===== src/rtl/ps2_key_decoder.sv =====
// ps2_key_decoder
//
// Receives the PS/2 keyboard serial stream, rebuilds scan-code set 2 bytes,
// resolves the E0 (extended) and F0 (break) prefixes, and keeps a 512-bit map
// of the keys that are currently held. The game core reads this map through
// key_down, last_change and key_valid.
//
// Optional feature macro: PS2_PARITY_CHECK_EN
//   defined   - a frame is rejected unless the data bits plus the parity bit
//               hold an odd number of ones
//   undefined - the parity bit is ignored and only the stop bit is checked
//
// Parameters
//   FILTER_LEN      consecutive identical samples needed to move the filtered clock
//   TIMEOUT_CYCLES  idle pclk cycles inside a frame before the frame is dropped
//
// Ports
//   pclk         system clock, rising edge
//   rst_n        asynchronous active-low reset
//   ps2_clk      raw PS/2 clock pin (asynchronous)
//   ps2_data     raw PS/2 data pin (asynchronous)
//   key_down     pressed-key map indexed by {ext, code}
//   last_change  index of the most recent make/break event
//   key_valid    one-cycle pulse per make/break event
//   frame_err    one-cycle pulse per discarded frame

module ps2_key_decoder #(
    parameter int FILTER_LEN     = 8,
    parameter int TIMEOUT_CYCLES = 50000
) (
    input  logic         pclk,
    input  logic         rst_n,
    input  logic         ps2_clk,
    input  logic         ps2_data,
    output logic [511:0] key_down,
    output logic [8:0]   last_change,
    output logic         key_valid,
    output logic         frame_err
);

    localparam int FW = $clog2(FILTER_LEN + 1);
    localparam int TW = $clog2(TIMEOUT_CYCLES + 1);

    typedef enum logic [1:0] {
        IDLE,
        DATA,
        PARITY,
        STOP
    } frameState_e;

    logic [1:0]    clkSync_q;
    logic [1:0]    dataSync_q;
    logic          filtClk_q;
    logic          filtClk_d;
    logic [FW-1:0] filtCnt_q;
    logic [FW-1:0] filtCnt_d;
    logic          fallEdge;
    logic          dataBit;

    frameState_e   state_q;
    logic [2:0]    bitCnt_q;
    logic [7:0]    shift_q;
    logic [TW-1:0] toCnt_q;
    logic          byteValid_q;
    logic          frameErr_q;
    logic          parityOk;

    logic [511:0]  keyDown_q;
    logic [8:0]    lastChange_q;
    logic          keyValid_q;
    logic          ext_q;
    logic          brk_q;

    assign dataBit = dataSync_q[1];

`ifdef PS2_PARITY_CHECK_EN
    logic parityBit_q;
    assign parityOk = ^{shift_q, parityBit_q};
`else
    assign parityOk = 1'b1;
`endif

    // Glitch filter: the filtered clock only moves after FILTER_LEN samples in a
    // row disagree with it. The falling edge is flagged in the same cycle the
    // filtered level drops, so the FSM sees it without an extra register stage.
    always_comb begin
        filtClk_d = filtClk_q;
        filtCnt_d = '0;
        fallEdge  = 1'b0;
        if (clkSync_q[1] != filtClk_q) begin
            if (filtCnt_q == FW'(FILTER_LEN - 1)) begin
                filtClk_d = ~filtClk_q;
                fallEdge  = filtClk_q;
            end else begin
                filtCnt_d = filtCnt_q + 1'b1;
            end
        end
    end

    // Two-flop synchronizers for both pins plus the filter state. The
    // synchronizers reset to the idle-high bus level so that leaving reset
    // never looks like a clock edge.
    always_ff @(posedge pclk or negedge rst_n) begin
        if (!rst_n) begin
            clkSync_q  <= 2'b11;
            dataSync_q <= 2'b11;
            filtClk_q  <= 1'b1;
            filtCnt_q  <= '0;
        end else begin
            clkSync_q  <= {clkSync_q[0], ps2_clk};
            dataSync_q <= {dataSync_q[0], ps2_data};
            filtClk_q  <= filtClk_d;
            filtCnt_q  <= filtCnt_d;
        end
    end

    // Frame receiver. Each filtered falling edge advances the frame by one bit.
    // While a frame is open, a silent bus for TIMEOUT_CYCLES abandons it so a
    // half-received frame cannot desynchronise every later byte.
    always_ff @(posedge pclk or negedge rst_n) begin
        if (!rst_n) begin
            state_q     <= IDLE;
            bitCnt_q    <= '0;
            shift_q     <= '0;
            toCnt_q     <= '0;
            byteValid_q <= 1'b0;
            frameErr_q  <= 1'b0;
`ifdef PS2_PARITY_CHECK_EN
            parityBit_q <= 1'b0;
`endif
        end else begin
            byteValid_q <= 1'b0;
            frameErr_q  <= 1'b0;
            if (fallEdge) begin
                toCnt_q <= '0;
                unique case (state_q)
                    IDLE: begin
                        if (!dataBit) begin
                            state_q  <= DATA;
                            bitCnt_q <= '0;
                        end else begin
                            frameErr_q <= 1'b1;
                        end
                    end
                    DATA: begin
                        shift_q  <= {dataBit, shift_q[7:1]};
                        bitCnt_q <= bitCnt_q + 1'b1;
                        if (bitCnt_q == 3'd7) begin
                            state_q <= PARITY;
                        end
                    end
                    PARITY: begin
`ifdef PS2_PARITY_CHECK_EN
                        parityBit_q <= dataBit;
`endif
                        state_q <= STOP;
                    end
                    STOP: begin
                        if (dataBit && parityOk) begin
                            byteValid_q <= 1'b1;
                        end else begin
                            frameErr_q <= 1'b1;
                        end
                        state_q <= IDLE;
                    end
                    default: begin
                        state_q <= IDLE;
                    end
                endcase
            end else if (state_q != IDLE) begin
                if (toCnt_q == TW'(TIMEOUT_CYCLES - 1)) begin
                    state_q    <= IDLE;
                    frameErr_q <= 1'b1;
                    toCnt_q    <= '0;
                end else begin
                    toCnt_q <= toCnt_q + 1'b1;
                end
            end else begin
                toCnt_q <= '0;
            end
        end
    end

    // Byte decoder. Prefix bytes only set flags; housekeeping bytes from the
    // keyboard (self-test, ack, resend, echo) are dropped without touching the
    // flags; anything else is a key event. Any discarded frame also drops the
    // pending prefixes so a lost byte cannot attach them to an unrelated key.
    always_ff @(posedge pclk or negedge rst_n) begin
        if (!rst_n) begin
            keyDown_q    <= '0;
            lastChange_q <= '0;
            keyValid_q   <= 1'b0;
            ext_q        <= 1'b0;
            brk_q        <= 1'b0;
        end else begin
            keyValid_q <= 1'b0;
            if (frameErr_q) begin
                ext_q <= 1'b0;
                brk_q <= 1'b0;
            end else if (byteValid_q) begin
                case (shift_q)
                    8'hE0: ext_q <= 1'b1;
                    8'hF0: brk_q <= 1'b1;
                    8'hAA, 8'hFA, 8'hFE, 8'hEE: begin
                    end
                    default: begin
                        keyDown_q[{ext_q, shift_q}] <= ~brk_q;
                        lastChange_q                <= {ext_q, shift_q};
                        keyValid_q                  <= 1'b1;
                        ext_q                       <= 1'b0;
                        brk_q                       <= 1'b0;
                    end
                endcase
            end
        end
    end

    assign key_down    = keyDown_q;
    assign last_change = lastChange_q;
    assign key_valid   = keyValid_q;
    assign frame_err   = frameErr_q;

endmodule

===== config.mk =====
export PLATFORM = asap7
export DESIGN_NAME = ps2_key_decoder
export DESIGN_NICKNAME = d
export VERILOG_FILES = /design/src/rtl/ps2_key_decoder.sv
export SDC_FILE = /design/constraint.sdc
export NUM_CORES = 1
export LEC_CHECK = 0
export ABC_CLOCK_PERIOD_IN_PS = 643
export BUFFER_PORTS_ARGS = -buffer_cell BUFx2_ASAP7_75t_R
export CAP_MARGIN = 20
export CORE_MARGIN = 1
export CORE_UTILIZATION = 35
export CORNER = TC
export DETAILED_ROUTE_END_ITERATION = 12
export REMOVE_ABC_BUFFERS = 1
export SLEW_MARGIN = 25
export SYNTH_ARGS = -nofsm -noshare
export SYNTH_HDL_FRONTEND = slang
export SYNTH_SLANG_ARGS = --single-unit

===== constraint.sdc =====
# times in ps, capacitances in fF
create_clock -name pclk -period 643 [get_ports pclk]
set_clock_uncertainty 5 [all_clocks]
set_input_delay 64.3 -clock pclk [delete_from_list [all_inputs] [get_ports pclk]]
set_output_delay 64.3 -clock pclk [all_outputs]
set_load 0.5 [all_outputs]

==> summary.txt, run 1 <==
Critical path
  – CP cell instances: AND4x1 -> BUFx6f -> AND3x1 -> OR2x2 -> OR4x1 -> INVx5 -> BUFx6f -> AND4x1 -> OA21x2
  – R2R Setup Slk: between 90 and 100 ps
  – CP arrival: approximately 630 ps
  – Cell family with most CP delay: simple AND/OR/NAND/NOR gates
  – Worst path max stage delay: about 110 ps
  – CP Capture Type: flip-flop
  – Data required time at the worst endpoint: approximately 720 ps
  – Setup CP Type: flip-flop to flip-flop
  – Worst r2r path cells: 9
  – Critical path launch point type: flip-flop
  – FF-to-FF End: key_down[233]
  – Worst setup path start: shift_q[3]
  – Crit path buf inv count: 3
  – FF-to-FF Start: shift_q[3]
  – Crit path to: key_down[233]
  – Worst path depth: 9
  – CP Max Fanout: 68
  – Slowest cell on the critical path: DFFASRHQNx1

Detailed routing
  – Total routed wirelength: approximately 14000 um
  – M2 Wirelength: 5020 um
  – Initial drt markers: between 700 and 800
  – # DRC: 0
  – M4 WL: between 1500 and 2000 um
  – Wire per inst: 3.10 um
  – Total number of vias: roughly 35000
  – Drt pass-1 iters: 5
  – Antenna-violating nets left: 0
  – Routed wl M3: approximately 6300 um
  – Post-DR vias/cell: just under 8

STA
  – Ratio of final minimum period to clock period: between 80% and 90%
  – Max-Slew Margin vs Limit: approximately a quarter
  – Period minus WS final: 553 ps
  – Final hold viol count: 0
  – Pins Over Slew Limit: 0
  – Final setup fails: 0
  – RSZ-0062 raised after global routing: false
  – Max Freq: approximately 1800 MHz
  – TNS Setup: 0 ps
  – Worst-Margin Slew: 235 ps

CTS
  – Post-CTS Setup Inserts: 0
  – Post-CTS Resized: 0
  – Root Driver: BUFx8
  – # H-tree levels: 2
  – Hold_buf cts: 8
  – Clk buf depth: 3
  – Clk sink count: 552
  – Worst skew pair latency: approximately 100 ps
  – TritonCTS buffer count: 35
  – CTS tree: done
  – Clock transition at path regs: approximately 17 ps

Logic synthesis
  – Synth Area per Inst: ~0.13 um^2
  – Ys flop type: DFFASRHQNx1
  – Seq cells post-synth: between 500 and 600
  – Seq/Total Area, Yosys: about 49%
  – Warnings, synthesis: 1
  – Netlist cell types: 34
  – Synth Cell Area: around 430 um^2
  – Synth area leaders: DFFASRHQNx1, OA21x2, INVx1, OR3x1, BUFx2
  – Synth top area share: between 40% and 50%
  – Largest area contributor in the synthesized netlist: DFFASRHQNx1
  – Synth Instances: about 3200
  – FFs w/ async S/R, synth: 100%

GRT
  – Total grt overflow: 0
  – Total GRT Usage: approximately 12%
  – Via count of the first global-routing pass: between 20000 and 30000
  – Largest net degree at the start of global routing: roughly 120
  – First-pass GRT wire length: roughly 19000 um

Final layout
  – Nets: 4060
  – Area Overhead vs Synth: 16.8%
  – Ant diodes: 0
  – Share of layout cells above drive strength 1: approximately 30%
  – Final Non-Filler Cells: approximately 4400
  – Most frequent cells in the layout: DFFASRHQNx1, TIEHIx1, INVx1

Pwr
  – Net Switching: 455 uW
  – Seq pwr share: 39.0%
  – Switching Share: approximately a third
  – Leak pwr: 0.417 uW
  – Logic gate share of total power: between 4 and 5%
  – Clock power share: between 50 and 60%
  – Internal power: between 900 and 1000 uW
  – Power Density: 2850 mW/mm^2
  – Peak supply drop: around 1.8 mV

Floorplan
  – Ports: around 530
  – FP Rows: 129
  – Die ar.: 0.00137 mm^2
  – Die Y: 37.0 um
  – Core box area: 0.00122 mm^2
  – DIE WIDTH: approximately 37 um
  – Initial Util: between 30% and 40%

Flow run
  – Max-capacitance violation count: 0

Placement
  – Placed insts: ~4300
  – Routability cong.: approximately 0.57
  – Port buffer count: between 500 and 600
  – Hpwl dp: a little under 9000 um

Hold path
  – Hold Path Class: input pin to flip-flop
  – Hold path cells: 4

Status
  – Run status: completed
## worst min path at each step
stage / end / from / slack [ps]
4_1_cts: dataSync_q[0] / ps2_data / 4
3_3_place_gp: clkSync_q[1] / clkSync_q[0] / 42
5_1_grt: key_down[438] / rst_n / 5
6_report: dataSync_q[0] / ps2_data / 9
3_5_place_dp: clkSync_q[1] / clkSync_q[0] / 43
2_1_floorplan: clkSync_q[0] / rst_n / 33
## per-layer routing
layer	global-route usage [%]	part of all wire [%]
M7	0	0
M6	0	0.015
M4	4.90	14
M3	22.0	46
M5	1.92	2.9
M2	27.8	37
## registers in the layout, indices dropped and copies added, names as in the netlist, 2 cells and up
register / flops
bitCnt_q: 3
clkSync_q: 2
state_q: 2
dataSync_q: 2
toCnt_q: 16
key_down: 500
last_change: 9
filtCnt_q: 4
shift_q: 8
## power by group through the flow
stage	registers, uW	clock network, uW	logic (uW)
final	557	809	61.3
after global routing	556	844	66.0
after CTS	557	815	57.5
after detailed placement	571	0	56.5
after global placement	571	0	56.2
after floorplan	571	0	32.6
## through the flow
step	total power [uW]	setup WS (ps)	hold WS, ps	util [%]	instance area (um^2)
3_5_place_dp	628	123	43.0	39.6	482
4_1_cts	1430	115	3.87	40.8	497
5_1_grt	1470	85.0	4.61	41.1	500
2_1_floorplan	604	-912	32.6	-	425
6_report	1430	90.3	9.39	41.1	500
3_3_place_gp	628	126	42.4	39.4	480
## synthesized netlist by cell type, types with 27 or more instances
library cell  count
BUFx3            36
OR5x1            72
OR2x2            27
AND4x1          139
AO21x1           61
NOR2x1          220
AND3x1          194
BUFx2           302
OR4x1           185
INVx1           536
DFFASRHQNx1     552
NAND2x1          74
OR3x1           254
OA21x2          466
## area by class of cell
| class | count | area [um^2] |
|---|---|---|
| Clock inverter | 17 | 1.94 |
| Tap cell | 323 | 9.42 |
| Timing Repair Buffer | 618 | 51.4 |
| Sequential cell | 552 | 209 |
| Multi-Input combinational cell | 1748 | 168 |
| Inverter | 537 | 23.5 |
| Fill cell | 6181 | 717 |
| Tie cell | 564 | 24.7 |
| Clock buffer | 44 | 12.0 |
## cells by family after synthesis
| family | count (synthesis) | synth area share, % |
|---|---|---|
| AND/OR/NAND/NOR | 1196 | 26.1 |
| XOR/XNOR | 7 | 0.262 |
| AO/OA/AOI/OAI | 545 | 12.9 |
| flip-flops | 552 | 48.9 |
| other | 2 | 0.0204 |
| buffers and inverters | 892 | 11.9 |
## worst min-delay path, delay by kind of cell
kind / cells / cell delay [ps]
buf+inv: 4 / 66
No activity file was read; power rests on OpenSTA's default activity.
==> run 2: changes to the inputs <==
- RECOVER_POWER: unset -> 50
==> run 2 against run 1 <==
The run now ends with slew limit unresolved. Register-to-register slack worse by 2 ps. Die area unchanged. Total power down 0.28%. Maximum frequency down 0.43%. Clock power about the same.
==> summary.txt, run 2 (synthesized netlist as in run 1, its figures left out) <==
Status
  – Run status: finished, violations left (was completed)
  – Failing checks: slew limit

Placement
  – Routability cong.: 0.571 (unchanged)
  – Hpwl dp: 8940 um (unchanged)
  – Placement Cell Area: 482 um^2 (unchanged)
  – Port buffer count: 514 (unchanged)

Detailed routing
  – Antenna-violating nets left: 0 (unchanged)
  – Initial drt markers: 894 (was 791)
  – M2 Wirelength: 5030 um (was 5020 um)
  – Post-DR vias/cell: 7.82 (was 7.84)
  – Total number of vias: 34400 (was 34500)
  – Total routed wirelength: 13600 um (about the same)
  – Routed wl M3: 6270 um (was 6280 um)
  – # DRC: 0 (unchanged)
  – M4 WL: 1940 um (was 1950 um)
  – Wire per inst: 3.10 um (about the same)
  – Drt pass-1 iters: 4 (was 5)

Pwr
  – Pwr Total: 1420 uW (was 1430 uW)
  – Power Density: 2860 mW/mm^2 (was 2850 mW/mm^2)
  – Peak supply drop: 1.80 mV (about the same)
  – Leak pwr: 0.414 uW (was 0.417 uW)

STA
  – Period minus WS final: 555 ps (was 553 ps)
  – Pins Over Slew Limit: 203 (was 0)
  – Worst-Margin Slew: 390 ps (was 235 ps)
  – Final hold viol count: 0 (unchanged)
  – Max Freq: 1800 MHz (was 1810 MHz)
  – Ratio of final minimum period to clock period: 86.3% (was 86.0%)
  – Final setup fails: 0 (unchanged)
  – RSZ-0062 raised after global routing: false (unchanged)
  – TNS Setup: 0 ps (unchanged)
  – Max-Slew Margin vs Limit: -21.9% (was 26.6%)

GRT
  – Largest net degree at the start of global routing: 122 (unchanged)
  – Total grt overflow: 0 (unchanged)
  – First-pass GRT wire length: 18900 um (unchanged)
  – Total GRT Usage: 11.5% (unchanged)
  – Via count of the first global-routing pass: 27900 (unchanged)

Floorplan
  – Core box area: 0.00122 mm^2 (unchanged)
  – Initial Util: 35.2% (unchanged)
  – Ports: 527 (unchanged)
  – Die Y: 37.0 um (unchanged)
  – DIE WIDTH: 37.0 um (unchanged)
  – FP Rows: 129 (unchanged)
  – Die ar.: 0.00137 mm^2 (unchanged)

Final layout
  – Largest register FFs: 500 (unchanged)
  – Fill cells: 6196 (was 6181)
  – Final Cell Area: 499 um^2 (was 500 um^2)
  – Ant diodes: 0 (unchanged)
  – Sequential cell area: 209 um^2 (unchanged)
  – Nets: 4060 (unchanged)
  – Area Overhead vs Synth: 16.4% (was 16.8%)
  – Most frequent cells in the layout: DFFASRHQNx1, TIEHIx1, BUFx2 (was DFFASRHQNx1, TIEHIx1, INVx1)
  – Area of the multi-input gates: 168 um^2 (unchanged)
  – Share of layout cells above drive strength 1: 29.7% (unchanged)

Hold path
  – Hold Path Class: input pin to flip-flop (unchanged)

CTS
  – Root Driver: BUFx8 (unchanged)
  – TritonCTS buffer count: 35 (unchanged)
  – Post-CTS Setup Inserts: 0 (unchanged)
  – Clk buf depth: 3 (unchanged)
  – Post-CTS Resized: 0 (unchanged)
  – Clock transition at path regs: 17 ps (about the same)
  – Hold_buf cts: 8 (unchanged)
  – # H-tree levels: 2 (unchanged)
  – Worst skew pair latency: 100 ps (about the same)
  – CTS tree: done (unchanged)
  – Clk sink count: 552 (unchanged)

Critical path
  – Worst path max stage delay: 106 ps (was 105 ps)
  – CP Max Fanout: 68 (unchanged)
  – CP Capture Type: flip-flop (unchanged)
  – Setup CP Type: flip-flop to flip-flop (unchanged)
  – Slowest cell on the critical path: DFFASRHQNx1 (unchanged)
  – CP cell instances: AND4x1 -> BUFx6f -> AND3x1 -> OR2x2 -> OR4x1 -> INVx5 -> BUFx6f -> AND4x1 -> OA21x2 (unchanged)
  – CP arrival: 628 ps (was 625 ps)
  – Critical path launch point type: flip-flop (unchanged)
  – Data required time at the worst endpoint: 716 ps (about the same)

Flow run
  – Max-capacitance violation count: 0 (unchanged)
[run 2: layout make-up]
| cell class | count | area share (%) |
|---|---|---|
| inverter | 537 | 4.72 |
| sequential | 552 | 42.0 |
| timing repair buffer | 618 | 9.97 |
| clock inverter | 17 | 0.389 |
| clock buffer | 44 | 2.41 |
| tap | 323 | 1.89 |
| tie | 564 | 4.95 |
| multi-input combinational | 1748 | 33.7 |
[run 2: layer usage]
metal | part of all wire [%] | global-route usage [%]
M3 | 46 | 22.0
M6 | 0.022 | 0
M2 | 37 | 27.8
M4 | 14 | 4.90
M5 | 2.8 | 1.92
M7 | 0 | 0
[run 2: path summary, 6_finish.rpt]
check / start / endpoint / slack (ps) / cells past startpoint
worst max-delay path: shift_q[3] / key_down[233] / 88 / 9
worst min-delay path: ps2_data / dataSync_q[0] / 11 / 4
worst max register to register: shift_q[3] / key_down[233] / 88 / 9
worst min register to register: clkSync_q[0] / clkSync_q[1] / 35 / 1
max in group asynchronous: rst_n / key_down[231] / 304 / 4
min in group asynchronous: rst_n / key_down[436] / 25 / 3
[run 2: worst max-delay path: cells and delay by family (launching register included)]
family	cells	cell delay [ps]
flip-flops	1	106
AO/OA/AOI/OAI	1	22
buffers and inverters	3	133
AND/OR/NAND/NOR	5	221
[run 2: through the flow]
stage          worst slack [ps]  util (%)  cells  hold WS, ps
2_1_floorplan              -912         -   3401         32.6
4_1_cts                     115      40.8   4393         3.87
6_report                   88.0      41.0   4403         11.1
3_3_place_gp                126      39.4   4306         42.4
5_1_grt                    85.0      41.0   4403         5.78
3_5_place_dp                123      39.6   4324         43.0
[run 2: power breakdown]
| part | total, uW | internal (uW) | leakage, uW | switching (uW) |
|---|---|---|---|---|
| Combinational | 57.7 | 8.26 | 0.316 | 49.1 |
| Sequential | 557 | 552 | 0.0774 | 4.46 |
| Clock | 809 | 409 | 0.0209 | 400 |
| Total | 1420 | 969 | 0.414 | 454 |
==> run 3: changes to the inputs <==
- ABC_AREA: unset -> 1
==> run 3 against run 2 <==
The run still ends with slew limit unresolved. Utilization is 0.17 points higher. Combinational power is 1% higher. Sequential cell count stayed put. Count of clock-buffer cells in the layout is 7 higher. Sequential share of layout area is 3.9 points lower. Critical endpoint is now key_down[472]. Largest power group unchanged.
==> summary.txt, run 3 <==
Status
  – Run status: finished, violations left (unchanged)
  – Failing checks: slew limit (unchanged)

STA
  – Worst-Margin Slew: 469 ps (was 390 ps)
  – Pins Over Slew Limit: 156 (was 203)
  – Max Freq: 1790 MHz (was 1800 MHz)
  – Period minus WS final: 560 ps (was 555 ps)
  – Max-Slew Margin vs Limit: -46.4% (was -21.9%)
  – Final hold viol count: 0 (unchanged)
  – RSZ-0062 raised after global routing: false (unchanged)
  – Ratio of final minimum period to clock period: 87.1% (was 86.3%)
  – Final setup fails: 0 (unchanged)
  – TNS Setup: 0 ps (unchanged)
  – Fin Hold WS: 14.0 ps (was 11.1 ps)

Critical path
  – Data required time at the worst endpoint: 724 ps (was 716 ps)
  – FF-to-FF Start: shift_q[7] (was shift_q[3])
  – Setup CP Type: flip-flop to flip-flop (unchanged)
  – Slowest cell on the critical path: NOR3x1 (was DFFASRHQNx1)
  – R2R Setup Slk: 83 ps (was 88 ps)
  – CP Capture Type: flip-flop (unchanged)
  – FF-to-FF End: key_down[472] (was key_down[233])
  – Critical path launch point type: flip-flop (unchanged)
  – CP cell instances: NOR2x1 -> INVx1 -> NOR2x1 -> OAI21x1 -> NAND2x2 -> BUFx3 -> NOR3x1 -> NAND3x1 -> NAND2x1 (was AND4x1 -> BUFx6f -> AND3x1 -> OR2x2 -> OR4x1 -> INVx5 -> BUFx6f -> AND4x1 -> OA21x2)
  – Crit path to: key_down[472] (was key_down[233])
  – Worst path max stage delay: 153 ps (was 106 ps)
  – Worst setup path start: shift_q[7] (was shift_q[3])
  – CP arrival: 641 ps (was 628 ps)
  – CP Max Fanout: 34 (was 68)
  – Most common cell on crit path: NOR2x1
  – Worst r2r path cells: 9 (unchanged)

Pwr
  – Peak supply drop: 1.86 mV (was 1.80 mV)
  – Pwr Total: 1440 uW (was 1420 uW)
  – Power Density: 2620 mW/mm^2 (was 2860 mW/mm^2)
  – Leak pwr: 0.407 uW (was 0.414 uW)

Placement
  – Hpwl dp: 9780 um (was 8940 um)
  – Port buffer count: 514 (unchanged)
  – Routability cong.: 0.561 (was 0.571)

Flow run
  – Max-capacitance violation count: 0 (unchanged)

Hold path
  – Hold_sp: ps2_clk (was ps2_data)
  – Hold Path Class: input pin to flip-flop (unchanged)

Final layout
  – Post-Route Utilization: 41.1% (was 41.0%)
  – Area of the multi-input gates: 215 um^2 (was 168 um^2)
  – Nets: 4171 (was 4060)
  – Largest register FFs: 500 (unchanged)
  – Area Overhead vs Synth: 16.5% (was 16.4%)
  – Most frequent cells in the layout: INVx1, NAND2x1, DFFASRHQNx1, TIEHIx1, BUFx2 (was DFFASRHQNx1, TIEHIx1, BUFx2)
  – Sequential cell area: 209 um^2 (unchanged)
  – Commonest non-fill, non-tap cell in the layout: INVx1
  – Share of layout cells above drive strength 1: 18.3% (was 29.7%)
  – Fill cells: 6695 (was 6196)
  – Ant diodes: 0 (unchanged)

GRT
  – Via count of the first global-routing pass: 28600 (was 27900)
  – Total GRT Usage: 11.7% (was 11.5%)
  – Total grt overflow: 0 (unchanged)
  – First-pass GRT wire length: 20500 um (was 18900 um)
  – Largest net degree at the start of global routing: 111 (was 122)

Detailed routing
  – Total number of vias: 33800 (was 34400)
  – Drt pass-1 iters: 5 (was 4)
  – Antenna-violating nets left: 0 (unchanged)
  – Wire per inst: 3.30 um (was 3.10 um)
  – Total routed wirelength: 14900 um (was 13600 um)
  – Initial drt markers: 614 (was 894)
  – # DRC: 0 (unchanged)
  – Post-DR vias/cell: 7.47 (was 7.82)

CTS
  – Clk sink count: 552 (unchanged)
  – Clk buf depth: 3 (unchanged)
  – Post-CTS Setup Inserts: 0 (unchanged)
  – TritonCTS buffer count: 36 (was 35)
  – # H-tree levels: 2 (unchanged)
  – CTS tree: done (unchanged)
  – Root Driver: BUFx8 (unchanged)
  – Hold_buf cts: 8 (unchanged)
  – Worst skew pair latency: 98 ps (was 100 ps)
  – Clock transition at path regs: 16 ps (was 17 ps)

Logic synthesis
  – Synth top area share: 44.3% (was 48.9%)
  – Seq/Total Area, Yosys: 44.3% (was 48.9%)
  – Synth Instances: 3205 (was 3194)
  – Warnings, synthesis: 1 (unchanged)
  – Synth Cell Area: 472 um^2 (was 428 um^2)
  – FFs w/ async S/R, synth: 100% (unchanged)
  – Synth area leaders: DFFASRHQNx1, NAND3x1, OAI21x1, NAND2x1, INVx1 (was DFFASRHQNx1, OA21x2, INVx1, OR3x1, BUFx2)
  – Synth Area per Inst: 0.147 um^2 (was 0.134 um^2)
  – Top-count cell post-synth: INVx1 (was DFFASRHQNx1)
  – Ys flop type: DFFASRHQNx1 (unchanged)
  – Largest area contributor in the synthesized netlist: DFFASRHQNx1 (unchanged)
  – Seq cells post-synth: 552 (unchanged)
  – Top cells by count, synth: INVx1, NAND2x1, DFFASRHQNx1, OAI21x1, NAND3x1 (was DFFASRHQNx1, INVx1, OA21x2, BUFx2, OR3x1)
  – Netlist cell types: 30 (was 34)

Floorplan
  – DIE WIDTH: 38.7 um (was 37.0 um)
  – FP Rows: 135 (was 129)
  – Core box area: 0.00134 mm^2 (was 0.00122 mm^2)
  – Die Y: 38.7 um (was 37.0 um)
  – Ports: 527 (unchanged)
  – Initial Util: 35.3% (was 35.2%)
  – Die ar.: 0.00150 mm^2 (was 0.00137 mm^2)
[run 3: changes by cell type in the layout (fill, tap and decap cells not counted), sizes merged, moves of 27 or more]
cell,change
OA21,-463
INV,+64
OR5,-72
OAI21,+498
AND3,-165
OR2,-27
AO21,-33
OR3,-251
NOR2,-167
AND4,-137
NAND2,+520
NOR3,+35
OR4,-183
NAND3,+504
[run 3: critical path: cells and delay by family (launching register included)]
| kind | cells | cell delay, ps |
|---|---|---|
| AO/OA/AOI/OAI | 1 | 25 |
| flip-flops | 1 | 82 |
| buffers and inverters | 2 | 128 |
| AND/OR/NAND/NOR | 6 | 293 |
[run 3: how the worst min path moves through the flow]
stage	to	slack, ps	depth (start not counted)
after floorplan	clkSync_q[0]	33	0
final	clkSync_q[0]	14	4
after detailed placement	dataSync_q[1]	43	1
after global routing	clkSync_q[0]	6	4
after global placement	clkSync_q[1]	42	1
after CTS	clkSync_q[0]	5	4
[run 3: cell type report]
type	count	share of cell area [%]
inverter	609	4.91
clock buffer	51	2.38
sequential	552	38.1
clock inverter	9	0.202
tie	564	4.49
multi-input combinational	1793	39.2
tap	338	1.79
timing repair buffer	611	9.01
[run 3: logic make-up (layout without fill, tap and decap cells)]
| group | count (synthesis) | count (layout) | synth area share [%] |
|---|---|---|---|
| XOR/XNOR | 4 | 4 | 0.136 |
| AO/OA/AOI/OAI | 546 | 546 | 13.3 |
| buffers and inverters | 858 | 1280 | 10.0 |
| AND/OR/NAND/NOR | 1243 | 1243 | 32.2 |
| flip-flops | 552 | 552 | 44.3 |
| other | 2 | 564 | 0.0185 |
[run 3: power by group]
group          leakage [uW]  switching, uW  total, uW  internal (uW)
sequential           0.0774           3.70        557            553
combinational         0.309           50.7       58.5           7.46
clock                0.0213            395        826            431
total                 0.407            450       1440            992
[run 3: layer usage]
layer	vias up	part of all wire [%]	GRT usage, %	wire (um)
M7	-	0	0	0
M2	20100	39	28.6	5810
M3	2115	49	23.7	7300
M1	11300	-	-	-
M6	0	0	0	0
M4	363	9.7	2.84	1440
M5	0	2.6	1.78	390
[run 3: stage by stage]
step / cells / area, um^2 / worst slack (ps)
2_1_floorplan: 3518 / 476 / -2234
6_report: 4527 / 550 / 83.0
4_1_cts: 4504 / 546 / 76.9
3_3_place_gp: 4434 / 531 / 86.4
5_1_grt: 4527 / 550 / 64.8
3_5_place_dp: 4436 / 531 / 84.7
